$ cat src/rtl/dmem_access_if.sv
// Requester / data-memory bundle for dmem_access_unit.
// The slave side is the access unit. The master side holds the MEM-stage requester and dmem.
interface dmem_access_if #(
    parameter int AW = 6
);
    logic            req_valid;
    logic            req_ready;
    logic            req_we;
    logic [1:0]      req_size;
    logic            req_sext;
    logic [AW+1:0]   req_addr;
    logic [31:0]     req_wdata;
    logic            rsp_valid;
    logic [31:0]     rsp_rdata;
    logic            rsp_err;
    logic            mem_wr;
    logic [AW-1:0]   mem_addr;
    logic [31:0]     mem_din;
    logic [31:0]     mem_dout;

    modport slave (
        input  req_valid, req_we, req_size, req_sext, req_addr, req_wdata, mem_dout,
        output req_ready, rsp_valid, rsp_rdata, rsp_err, mem_wr, mem_addr, mem_din
    );

    modport master (
        output req_valid, req_we, req_size, req_sext, req_addr, req_wdata, mem_dout,
        input  req_ready, rsp_valid, rsp_rdata, rsp_err, mem_wr, mem_addr, mem_din
    );
endinterface

$ cat src/rtl/dmem_access_unit.sv
// Single-outstanding load/store controller for the word-wide data memory.
// Define DMEM_SUBWORD_EN for byte/half access. Sub-word stores are done as read-modify-write.
module dmem_access_unit #(
    parameter int AW = 6,
    parameter int DW = 32
) (
    input  logic         clk,
    input  logic         rst_n,
    dmem_access_if.slave bus
);
`ifdef DMEM_SUBWORD_EN
    typedef enum logic [1:0] {IDLE, ACCESS, WRITE, RESP} state_t;
`else
    typedef enum logic [1:0] {IDLE, ACCESS, RESP} state_t;
`endif

    typedef struct packed {
        logic        we;
        logic        err;
`ifdef DMEM_SUBWORD_EN
        logic [1:0]  size;
        logic        sext;
        logic [1:0]  lane;
        logic [15:0] wdata;
`endif
    } req_t;

    state_t        state_q, state_d;
    req_t          rq;
    logic          accept;
    logic          in_err;
    logic          in_word_st;
    logic [DW-1:0] ld_data;

    assign accept        = bus.req_valid && (state_q == IDLE);
    assign bus.req_ready = (state_q == IDLE);
    assign bus.rsp_valid = (state_q == RESP);
    assign in_word_st    = bus.req_we && (bus.req_size == 2'b10);

`ifdef DMEM_SUBWORD_EN
    logic          rmw;
    logic [DW-1:0] mg_data;
    logic [7:0]    b_lane;
    logic [15:0]   h_lane;

    assign in_err = (bus.req_size == 2'b11)
                 || ((bus.req_size == 2'b01) && bus.req_addr[0])
                 || ((bus.req_size == 2'b10) && (bus.req_addr[1:0] != 2'b00));
    assign rmw    = rq.we && !rq.err && (rq.size != 2'b10);

    // Lane extraction for loads and lane merge for RMW, both from the live dout
    always_comb begin
        b_lane  = bus.mem_dout[{rq.lane, 3'b000} +: 8];
        h_lane  = bus.mem_dout[{rq.lane[1], 4'b0000} +: 16];
        mg_data = bus.mem_dout;
        if (rq.size == 2'b00)
            mg_data[{rq.lane, 3'b000} +: 8] = rq.wdata[7:0];
        else
            mg_data[{rq.lane[1], 4'b0000} +: 16] = rq.wdata;
        case (rq.size)
            2'b00:   ld_data = {{24{rq.sext & b_lane[7]}}, b_lane};
            2'b01:   ld_data = {{16{rq.sext & h_lane[15]}}, h_lane};
            default: ld_data = bus.mem_dout;
        endcase
    end
`else
    logic unused_sext;

    assign in_err      = (bus.req_size != 2'b10) || (bus.req_addr[1:0] != 2'b00);
    assign ld_data     = bus.mem_dout;
    assign unused_sext = bus.req_sext;
`endif

    always_ff @(posedge clk or negedge rst_n) begin
        if (!rst_n) state_q <= IDLE;
        else        state_q <= state_d;
    end

    always_comb begin
        state_d = state_q;
        case (state_q)
            IDLE:    if (accept) state_d = ACCESS;
            ACCESS: begin
                state_d = RESP;
`ifdef DMEM_SUBWORD_EN
                if (rmw) state_d = WRITE;
`endif
            end
`ifdef DMEM_SUBWORD_EN
            WRITE:   state_d = RESP;
`endif
            RESP:    state_d = IDLE;
            default: state_d = IDLE;
        endcase
    end

    always_ff @(posedge clk or negedge rst_n) begin
        if (!rst_n) begin
            rq            <= '0;
            bus.mem_wr    <= 1'b0;
            bus.mem_addr  <= '0;
            bus.mem_din   <= '0;
            bus.rsp_err   <= 1'b0;
            bus.rsp_rdata <= '0;
        end else begin
            case (state_q)
                IDLE: if (accept) begin
                    rq.we  <= bus.req_we;
                    rq.err <= in_err;
`ifdef DMEM_SUBWORD_EN
                    rq.size  <= bus.req_size;
                    rq.sext  <= bus.req_sext;
                    rq.lane  <= bus.req_addr[1:0];
                    rq.wdata <= bus.req_wdata[15:0];
`endif
                    // Rejected requests never touch the memory port
                    if (!in_err) begin
                        bus.mem_addr <= bus.req_addr[AW+1:2];
                        if (in_word_st) begin
                            bus.mem_din <= bus.req_wdata;
                            bus.mem_wr  <= 1'b1;
                        end
                    end
                end
                ACCESS: begin
                    bus.mem_wr <= 1'b0;
`ifdef DMEM_SUBWORD_EN
                    if (rmw) begin
                        bus.mem_din <= mg_data;
                        bus.mem_wr  <= 1'b1;
                    end else
`endif
                    begin
                        bus.rsp_err   <= rq.err;
                        bus.rsp_rdata <= (rq.err || rq.we) ? '0 : ld_data;
                    end
                end
`ifdef DMEM_SUBWORD_EN
                WRITE: begin
                    bus.mem_wr    <= 1'b0;
                    bus.rsp_err   <= 1'b0;
                    bus.rsp_rdata <= '0;
                end
`endif
                default: ;
            endcase
        end
    end
endmodule
$ cat src/flat_wrapper.sv
// flat-port wrapper written by rule: the top's interface ports become plain ports
module dmem_access_unit_flat 
#(
    parameter int AW = 6,
    parameter int DW = 32
)
  (clk, rst_n, bus_req_valid, bus_req_we, bus_req_size, bus_req_sext, bus_req_addr, bus_req_wdata, bus_mem_dout, bus_req_ready, bus_rsp_valid, bus_rsp_rdata, bus_rsp_err, bus_mem_wr, bus_mem_addr, bus_mem_din);
  dmem_access_if #(.AW(AW)) bus_i ();
  input  logic clk;
  input  logic rst_n;
  input wire logic [$bits(bus_i.req_valid)-1:0] bus_req_valid;
  input wire logic [$bits(bus_i.req_we)-1:0] bus_req_we;
  input wire logic [$bits(bus_i.req_size)-1:0] bus_req_size;
  input wire logic [$bits(bus_i.req_sext)-1:0] bus_req_sext;
  input wire logic [$bits(bus_i.req_addr)-1:0] bus_req_addr;
  input wire logic [$bits(bus_i.req_wdata)-1:0] bus_req_wdata;
  input wire logic [$bits(bus_i.mem_dout)-1:0] bus_mem_dout;
  output wire logic [$bits(bus_i.req_ready)-1:0] bus_req_ready;
  output wire logic [$bits(bus_i.rsp_valid)-1:0] bus_rsp_valid;
  output wire logic [$bits(bus_i.rsp_rdata)-1:0] bus_rsp_rdata;
  output wire logic [$bits(bus_i.rsp_err)-1:0] bus_rsp_err;
  output wire logic [$bits(bus_i.mem_wr)-1:0] bus_mem_wr;
  output wire logic [$bits(bus_i.mem_addr)-1:0] bus_mem_addr;
  output wire logic [$bits(bus_i.mem_din)-1:0] bus_mem_din;
  assign bus_i.req_valid = bus_req_valid;
  assign bus_i.req_we = bus_req_we;
  assign bus_i.req_size = bus_req_size;
  assign bus_i.req_sext = bus_req_sext;
  assign bus_i.req_addr = bus_req_addr;
  assign bus_i.req_wdata = bus_req_wdata;
  assign bus_i.mem_dout = bus_mem_dout;
  assign bus_req_ready = bus_i.req_ready;
  assign bus_rsp_valid = bus_i.rsp_valid;
  assign bus_rsp_rdata = bus_i.rsp_rdata;
  assign bus_rsp_err = bus_i.rsp_err;
  assign bus_mem_wr = bus_i.mem_wr;
  assign bus_mem_addr = bus_i.mem_addr;
  assign bus_mem_din = bus_i.mem_din;
  dmem_access_unit #(.AW(AW), .DW(DW)) u_core (.clk(clk), .rst_n(rst_n), .bus(bus_i));
endmodule
$ cat config.mk
export PLATFORM = ihp-sg13g2
export DESIGN_NAME = dmem_access_unit_flat
export DESIGN_NICKNAME = d
export VERILOG_FILES = /design/src/rtl/dmem_access_if.sv /design/src/rtl/dmem_access_unit.sv /design/src/flat_wrapper.sv
export SDC_FILE = /design/constraint.sdc
export NUM_CORES = 1
export LEC_CHECK = 0
export ABC_AREA = 1
export BUFFER_PORTS_ARGS = -buffer_cell sg13g2_buf_2
export CAP_MARGIN = 30
export CORE_UTILIZATION = 35
export DETAILED_ROUTE_END_ITERATION = 16
export GPL_ROUTABILITY_DRIVEN = 0
export GPL_TIMING_DRIVEN = 1
export PLACE_DENSITY = 0.71
export SLEW_MARGIN = 20
export SYNTH_ARGS = -nofsm -noshare
export SYNTH_HDL_FRONTEND = slang
export SYNTH_SLANG_ARGS = --single-unit
$ cat constraint.sdc
create_clock -name clk -period 1.7 [get_ports clk]
set_input_delay 0.255 -clock clk [delete_from_list [all_inputs] [get_ports clk]]
set_output_delay 0.255 -clock clk [all_outputs]
set_load 0.005 [all_outputs]
==> impl_metrics.ini, run 1 <==
[drt]
vias = 2729
via_per_inst = 4.899
drt-total-wl_mm = 12.95
drtAntennaViolNets = 0
drc = 0
wire_per_inst_microns = 23.25
drt-initial-drc-count = 112
drt-pass1-iter-count = 6

[final_layout]
antenna_cells = 0
drive_above_1_share_pct = 31.60
final_cell_area_sq_um = 7833
nFillCells = 1016
register_area_sq_um = 3723
multi_input_area_sq_um = 1602
syn2layout_area_growth_pct = 32.02
most-common-layout-cells = buf_2 (154), inv_1 (80), dfrbpq_1 (76)
layout_commonest_cell = buf_2
fin_nets = 634

[floorplanning]
die_x_microns = 165.2
taps = 0
rows = 34
io_pins = 153
core-area_sq_um = 16660
die_area_sq_um = 27290
initial_core_util_pct = 35.62
die_h_microns = 165.2

[clock_network]
cts.sinks = 76
cts_hold_buf = 0
clk_latency_ns = 0.33
numCtsBuffers = 17
tritoncts = done
clockRootBuffer = buf_4
cts_setup_buffers = 0
path_clk_slew_ns = 0.03
clock_tree.buffer_depth = 2
htreeDepth = 4
cts_resized = 0

[critical_path]
crit_top_cell = buf_1
worst-path-max-fanout = 8
reg2regPathDepth = 7
critPathSlowestCell = dfrbpq_1
arrival_ns = 1.41
required_ns = 1.91
worstSetupPathType = reg -> reg
critPathBufInv = 3
cp-end-kind = flop
crit_family = buffers and inverters
max_stage_delay_ns = 0.20
crit_cells = 7
cp-start-kind = flop
path_cells = nor2_2 > nand3_1 > buf_1 > buf_1 > buf_1 > nor3_1 > nor2_1

[timing]
report.final.slew_viol_count = 0
finalHoldViolations = 0
setup_viol = 0
skew_ns = 0.002920
max_slew_margin_pct = 86.18
rsz0062_at_grt = false
holdWs_ns = 0.08789
setup_tns_ns = 0
worstMarginPinSlew_ns = 0.3465
post-route-period-util_pct = 70.24
finalCriticalPeriod_ns = 1.194
max_freq_mhz = 837.4
drv_fanout = 1

[grt]
grt_max_degree = 17
grt_use_total_pct = 6.520
antenna_found_initial = 0
grt_pass1_wl_mm = 19.58
grt-ovfl-total = 0
grt_pass1_vias = 2977

[outcome]
status = finished with violations
violations = fanout limit

[placed_design]
portBuffers = 151
hpwl_mm = 10.66
place_area_sq_um = 7419

[worst_hold_path]
hp-class = in -> reg
whs_path_depth = 3

[logic_synthesis]
avgSynthCellArea_sq_um = 16.44
synth_fp_nets = 440
syn_inst = 361
yosys_warnings = 1
netlist_area_sq_um = 5933
yosysSeqAreaShare_pct = 62.75
ys_seq_elements = 76
synth_cell_types = 16

[power_and_ir_drop]
p_per_area_nw_per_um2 = 561.6
leakage_nw = 592.6
peakVddDrop_mv = 5.452

[run]
drv_cap = 0
-- cell type report --
type | count | share of cell area [%]
sequential | 76 | 47.53
inverter | 76 | 5.281
timing repair buffer | 193 | 21.45
clock buffer | 17 | 5.003
clock inverter | 4 | 0.2780
multi-input combinational | 191 | 20.45
-- worst paths after layout --
check | from | endpoint | slack (ns)
max in group asynchronous | rst_n | u_core.bus.rsp_rdata[6] | 1.02
min in group asynchronous | rst_n | u_core.bus.rsp_rdata[14] | 0.12
max reg2reg | u_core.state_q[1] | u_core.bus.mem_din[24] | 0.51
max | u_core.state_q[1] | u_core.bus.mem_din[24] | 0.51
min | bus_req_addr[7] | u_core.bus.mem_addr[5] | 0.09
min reg2reg | u_core.bus.rsp_rdata[6] | u_core.bus.rsp_rdata[6] | 0.29
-- stage by stage --
| stage | util, % | setup slack [ns] | std cells | total power, mW |
|---|---|---|---|---|
| 2_1_floorplan | - | 0.7865 | 361 | 2.932 |
| 3_3_place_gp | 44.54 | 0.4029 | 536 | 3.237 |
| 6_report | 47.03 | 0.5059 | 557 | 4.399 |
| 5_1_grt | 47.03 | 0.3613 | 557 | 4.581 |
| 3_5_place_dp | 44.54 | 0.3844 | 536 | 3.255 |
| 4_1_cts | 47.03 | 0.4665 | 557 | 4.445 |
-- flip-flops by register name (all words and copies together) (netlist names) --
| register | flops |
|---|---|
| u_core.bus.mem_addr | 6 |
| u_core.bus.mem_din | 32 |
| u_core.bus.mem_wr | 1 |
| u_core.bus.rsp_err | 1 |
| u_core.bus.rsp_rdata | 32 |
| u_core.rq | 2 |
| u_core.state_q | 2 |
-- cell families after synthesis --
kind of cell / share of synthesized area, %
simple gates: 20.73
buf+inv: 10.24
flops: 62.75
compound gates: 6.269
-- power by group --
part           switching, mW  internal [mW]
Clock                  0.462          0.715
Sequential            0.0707           2.65
Combinational          0.234          0.271
Total                  0.766           3.63
-- per-layer routing --
metal | part of all wire (%) | vias up | global-route usage (%) | wire length, microns
Metal3 | 45 | 17 | 10.70 | 5802
Metal2 | 55 | 1171 | 15.92 | 7080
Metal5 | 0.015 | - | 0 | 2
Metal4 | 0.49 | 2 | 0 | 63
Metal1 | - | 1539 | - | -
-- synthesized netlist by cell type (all sizes together) --
library cell  count  area [sq um]
nand3             3         27.22
inv              76         413.7
a21oi             2         18.14
buf              18         194.1
dfrbpq           76          3723
o21ai            39         353.8
nand2            40         293.9
nor3             32         290.3
nor2             42         315.7
nor2b            33         303.0
-- worst min-delay path, delay by kind of cell --
family	cells	cell delay [ns]
compound gates	1	0.04
simple gates	1	0.03
buf+inv	1	0.06
Note: power is estimated with default switching activity, not from simulation.
==> inputs of run 2 (changes only) <==
==> constraint.sdc (replaced) <==
create_clock -name clk -period 1.2 [get_ports clk]
set_input_delay 0.18 -clock clk [delete_from_list [all_inputs] [get_ports clk]]
set_output_delay 0.18 -clock clk [all_outputs]
set_load 0.005 [all_outputs]
==> impl_metrics.ini, run 2 (same netlist as run 1, synthesis figures left out) <==
[power_and_ir_drop]
p_per_area_nw_per_um2 = 793.5
p_comb_share_pct = 11.6
pwr-share-clk_pct = 26.8
p_sw_mw = 1.097
leakage_nw = 592.6
peakVddDrop_mv = 12.80
power_frac_seq_pct = 61.6
p_int_mw = 5.150
switching_share_pct = 17.55

[placed_design]
hpwl_mm = 10.59
portBuffers = 151

[final_layout]
layout_commonest_cell = buf_2
most-common-layout-cells = buf_2 (159), inv_1 (80), dfrbpq_1 (76)
drive_above_1_share_pct = 32.80
syn2layout_area_growth_pct = 32.69
fin_nets = 635
top_regs = u_core.bus.mem_din x32, u_core.bus.rsp_rdata x32, u_core.bus.mem_addr x6
antenna_cells = 0

[critical_path]
rr_endpoint = u_core.bus.mem_din[3]
startpoint = u_core.state_q[0]
arrival_ns = 1.27
r2r-start = u_core.state_q[0]
worstSetupPathType = reg -> reg
endpoint = u_core.bus.mem_din[3]
cp-end-kind = flop
reg2regPathDepth = 6
required_ns = 1.41
cp-start-kind = flop
ff2ff_setup_slack_ns = 0.14
worst-path-max-fanout = 8

[drt]
wl_metal2_mm = 7.239
drt-initial-drc-count = 102
via_per_inst = 4.964
drt-pass1-iter-count = 4
vias = 2770
wl_metal3_mm = 5.881
metal4_wirelength_microns = 29
wire_per_inst_microns = 23.67
drt-total-wl_mm = 13.21
drc = 0
drtAntennaViolNets = 0

[floorplanning]
initial_core_util_pct = 35.62
die_area_sq_um = 27290
die_h_microns = 165.2
rows = 34
die_x_microns = 165.2
taps = 0
core-area_sq_um = 16660
io_pins = 153

[outcome]
violations = fanout limit
status = finished with violations

[grt]
grt_max_degree = 17
antenna_found_initial = 0
grt-ovfl-total = 0
grt_pass1_vias = 3107
grt_use_total_pct = 6.683
grt_pass1_wl_mm = 20.17

[timing]
worstMarginPinSlew_ns = 0.2274
drv_fanout = 1
setup_viol = 0
holdWs_ns = 0.02076
max_freq_mhz = 946.4
skew_ns = 0.002539
rsz0062_at_grt = false
max_slew_margin_pct = 90.93
setup_tns_ns = 0
report.final.slew_viol_count = 0
post-route-period-util_pct = 88.06
finalCriticalPeriod_ns = 1.057
finalHoldViolations = 0

[clock_network]
tritoncts = done
numCtsBuffers = 17
path_clk_slew_ns = 0.03
htreeDepth = 4
cts.sinks = 76
clk_latency_ns = 0.33
cts_resized = 0
clock_tree.buffer_depth = 2
clockRootBuffer = buf_4

[run]
drv_cap = 0

[worst_hold_path]
hp-class = in -> reg
run 2: cell type report:
type                            count  area, sq um
Fill cell                        1007         8784
Sequential cell                    76         3723
Timing Repair Buffer              194         1720
Multi-Input combinational cell    191         1602
Inverter                           76        413.7
Clock buffer                       17        391.9
Clock inverter                      4        21.77
run 2: worst min-delay path by stage:
| stage | end | slack [ns] | cells after the start | startpoint |
|---|---|---|---|---|
| finish | u_core.bus.mem_addr[5] | 0.02 | 3 | bus_req_addr[7] |
| global route | u_core.bus.rsp_rdata[12] | 0.003 | 3 | bus_mem_dout[12] |
| CTS | u_core.bus.mem_addr[5] | 0.004 | 3 | bus_req_addr[7] |
| detailed placement | u_core.bus.rsp_rdata[13] | 0.28 | 2 | u_core.bus.rsp_rdata[13] |
| global placement | u_core.bus.rsp_rdata[18] | 0.28 | 2 | u_core.bus.rsp_rdata[18] |
| floorplan | u_core.bus.mem_addr[0] | 0.28 | 0 | rst_n |
run 2: what timing repair did:
| action | in CTS | in global routing |
|---|---|---|
| setup buffers | 0 | 0 |
| hold endpoints to repair | 0 | 1 |
| hold buffers | 0 | 1 |
| setup endpoints to repair | 0 | 0 |
run 2: through the flow:
step / instances / setup slack [ns] / power [mW] / util, % / cell area [sq um]
6_report: 558 / 0.1433 / 6.247 / 47.27 / 7873
4_1_cts: 557 / 0.1323 / 6.308 / 47.17 / 7856
3_5_place_dp: 536 / 0.1222 / 4.613 / 44.68 / 7443
3_3_place_gp: 536 / 0.1361 / 4.591 / 44.68 / 7443
5_1_grt: 558 / 0.03190 / 6.514 / 47.27 / 7873
2_1_floorplan: 361 / 0.3345 / 4.154 / - / 5933
run 2: power by group through the flow:
| stage | sequential, mW | combinational (mW) | clock (mW) |
|---|---|---|---|
| 2_1_floorplan | 3.88 | 0.278 | 0 |
| 4_1_cts | 3.85 | 0.737 | 1.72 |
| 5_1_grt | 3.87 | 0.816 | 1.82 |
| 6_report | 3.85 | 0.723 | 1.68 |
| 3_3_place_gp | 3.87 | 0.721 | 0 |
| 3_5_place_dp | 3.88 | 0.733 | 0 |
run 2: routing by layer:
layer   global-route usage, %  up-vias  share of wire [%]
Metal1                      -     1541                  -
Metal2                  16.16     1207                 55
Metal3                  11.09       16                 45
Metal4                      0        6               0.22
Metal5                      0        -               0.42
run 2: worst max-delay path, cell delays in order (launching register included):
cell and delay (ns):
dfrbpq_1 0.19, nor2_2 0.08, nand3_1 0.11, buf_1 0.19, buf_1 0.18, nor3_1 0.12, nor2_1 0.06
==> inputs of run 3 (changes only) <==
--- a/config.mk
+++ b/config.mk
@@ -5,14 +5,13 @@
 export SDC_FILE = /design/constraint.sdc
 export NUM_CORES = 1
 export LEC_CHECK = 0
-export ABC_AREA = 1
 export BUFFER_PORTS_ARGS = -buffer_cell sg13g2_buf_2
 export CAP_MARGIN = 30
 export CORE_UTILIZATION = 35
 export DETAILED_ROUTE_END_ITERATION = 16
 export GPL_ROUTABILITY_DRIVEN = 0
 export GPL_TIMING_DRIVEN = 1
-export PLACE_DENSITY = 0.71
+export PLACE_DENSITY = 0.72
 export SLEW_MARGIN = 20
 export SYNTH_ARGS = -nofsm -noshare
 export SYNTH_HDL_FRONTEND = slang
==> impl_metrics.ini, run 3 <==
[power_and_ir_drop]
pwr-share-clk_pct = 26.7
p_int_mw = 5.247
p_comb_share_pct = 10.3
finalPower_mw = 6.273
switching_share_pct = 16.35
p_sw_mw = 1.026
leakage_nw = 532.4
peakVddDrop_mv = 15.21
p_per_area_nw_per_um2 = 846.4
power_frac_seq_pct = 63.0

[grt]
grt_use_total_pct = 6.315
grt_pass1_wl_mm = 17.70
antenna_found_initial = 0
grt-ovfl-total = 0
grt_max_degree = 17
grt_pass1_vias = 2490

[clock_network]
cts_setup_buffers = 0
path_clk_slew_ns = 0.03
cts.sinks = 76
htreeDepth = 4
tritoncts = done
clock_tree.buffer_depth = 2
clk_latency_ns = 0.33
numCtsBuffers = 17
clockRootBuffer = buf_4

[critical_path]
rr_endpoint = u_core.bus.rsp_rdata[6]
worstSetupPathType = reg -> reg
required_ns = 1.40
cp-start-kind = flop
startpoint = u_core.state_q[1]
worst-path-max-fanout = 8
arrival_ns = 1.25
reg2regPathDepth = 6
r2r-start = u_core.state_q[1]
cp-end-kind = flop
path_cells = nand2b_1 > inv_4 > nand3b_1 > buf_2 > buf_2 > o21ai_1
ff2ff_setup_slack_ns = 0.14
max_stage_delay_ns = 0.19
crit_top_cell = buf_2
endpoint = u_core.bus.rsp_rdata[6]
critPathSlowestCell = dfrbpq_1

[logic_synthesis]
ys_top_cells_by_count = dfrbpq_1 (76), mux2_1 (39), inv_1 (35), nand2_1 (33), o21ai_1 (33)
synthTopCellsByArea = dfrbpq_1 (68%), mux2_1 (13%), o21ai_1 (5.4%), nand2_1 (4.3%), inv_1 (3.5%)
yosysTopAreaCellShare_pct = 67.52
netlist_area_sq_um = 5514
synth_cell_types = 19
synth_top_area_cell = dfrbpq_1
yosysSeqAreaShare_pct = 67.52
synth_fp_nets = 323
avgSynthCellArea_sq_um = 22.60
ys_seq_elements = 76
yosysMostFrequentCell = dfrbpq_1
synth_comb_area_leader = multiplexers
yosys.area_share.simple_pct = 6.515
syn_inst = 244
synth_compound_area_share_pct = 5.824
synth.area.mux_share_pct = 12.83
yosys_warnings = 1
synth-main-ff-cell = dfrbpq_1
synth-xor-area-share_pct = 0

[outcome]
violations = fanout limit
status = finished with violations

[timing]
report.final.slew_viol_count = 0
post-route-period-util_pct = 87.93
worstMarginPinSlew_ns = 0.2003
drv_fanout = 1
skew_ns = 0.003052
rsz0062_at_grt = false
max_freq_mhz = 947.7
setup_tns_ns = 0
finalCriticalPeriod_ns = 1.055
finalHoldViolations = 0
setup_viol = 0
max_slew_margin_pct = 92.01

[drt]
drc = 0
via_per_inst = 5.021
drt-pass1-iter-count = 4
wire_per_inst_microns = 27.25
wl_metal3_mm = 5.486
maxUsedRoutingLayer = Metal4
drt-total-wl_mm = 11.94
drt-initial-drc-count = 103
vias = 2199
wl_metal2_mm = 6.434
metal4_wirelength_microns = 16
drtAntennaViolNets = 0

[placed_design]
portBuffers = 151
placed_cells = 414
hpwl_mm = 9.627

[final_layout]
syn2layout_area_growth_pct = 34.42
top_regs = u_core.bus.mem_din x32, u_core.bus.rsp_rdata x32, u_core.bus.mem_addr x6
fin_nets = 515
final_cells = 438
most-common-layout-cells = buf_2 (162), dfrbpq_1 (76), inv_1 (39), mux2_1 (39)
utilization_pct = 49.10
drive_above_1_share_pct = 42.01
antenna_cells = 0
nFillCells = 865
layout_commonest_cell = buf_2

[floorplanning]
io_pins = 153
core-area_sq_um = 15100
initial_core_util_pct = 36.53
die_area_sq_um = 25770
die_x_microns = 160.5
die_h_microns = 160.5
rows = 32
taps = 0

[run]
drv_cap = 0

[worst_hold_path]
hp-class = in -> reg
-- run 3: cell count changes after synthesis, sizes merged, moves of 3 or more --
| cell | delta |
|---|---|
| and2 | +3 |
| buf | -5 |
| inv | -40 |
| mux2 | +39 |
| nand2 | -7 |
| nand3 | -3 |
| nand4 | +3 |
| nor2 | -39 |
| nor2b | -32 |
| nor3 | -32 |
| o21ai | -6 |
-- run 3: stage by stage --
stage / cell area [sq um] / setup slack [ns] / hold slack (ns)
global route: 7412 / 0.01823 / 0.001871
global placement: 6947 / 0.1273 / 0.2730
finish: 7412 / 0.1448 / 0.02437
floorplan: 5514 / 0.3534 / 0.2700
CTS: 7361 / 0.09479 / 0.008449
detailed placement: 6947 / 0.1124 / 0.2771
-- run 3: logic make-up after synthesis --
kind of cell           Yosys count
DFF                             76
buffers and inverters           49
and+or+nand+nor                 45
muxes                           39
AOI/OAI and AO/OA               35
-- run 3: power by group through the flow --
stage	clock network (mW)	logic (mW)	registers, mW
4_1_cts	1.72	0.652	3.96
6_report	1.68	0.643	3.95
3_5_place_dp	0	0.646	3.99
5_1_grt	1.83	0.713	3.98
3_3_place_gp	0	0.636	3.99
2_1_floorplan	0	0.218	3.98
-- run 3: final cells by class --
cell class              instances  area, sq um  area share [%]
inverters                      36        201.4           2.717
clock inverters                 4        21.77          0.2938
flip-flops and latches         76         3723           50.23
clock buffers                  17        391.9           5.288
multi-input cells             119         1388           18.73
repair buffers                186         1686           22.74
-- run 3: timing repair --
item | in CTS | in global routing
setup endpoints to repair | 0 | 1
hold endpoints to repair | 0 | 3
hold buffers | 0 | 3
gates resized for setup | 0 | 1
-- run 3: worst min path at each step --
| stage | to | start | cells past startpoint |
|---|---|---|---|
| final | u_core.bus.rsp_rdata[21] | bus_mem_dout[21] | 3 |
| after global routing | u_core.bus.rsp_rdata[22] | bus_mem_dout[22] | 3 |
| after CTS | u_core.bus.rsp_rdata[23] | bus_mem_dout[23] | 3 |
| after detailed placement | u_core.bus.rsp_rdata[15] | u_core.bus.rsp_rdata[15] | 2 |
| after global placement | u_core.bus.rsp_rdata[9] | u_core.bus.rsp_rdata[9] | 2 |
| after floorplan | u_core.bus.rsp_rdata[10] | u_core.bus.rsp_rdata[10] | 2 |
-- run 3: worst max-delay path: cells and delay by family, from the launching register on --
family,cells,cell delay [ns]
flops,1,0.19
simple gates,2,0.29
compound gates,1,0.10
buf+inv,3,0.35
-- run 3: layer usage --
layer / up-vias / GRT usage, %
Metal5: - / 0
Metal4: 0 / 0
Metal3: 6 / 10.25
Metal2: 960 / 15.62
Metal1: 1233 / -
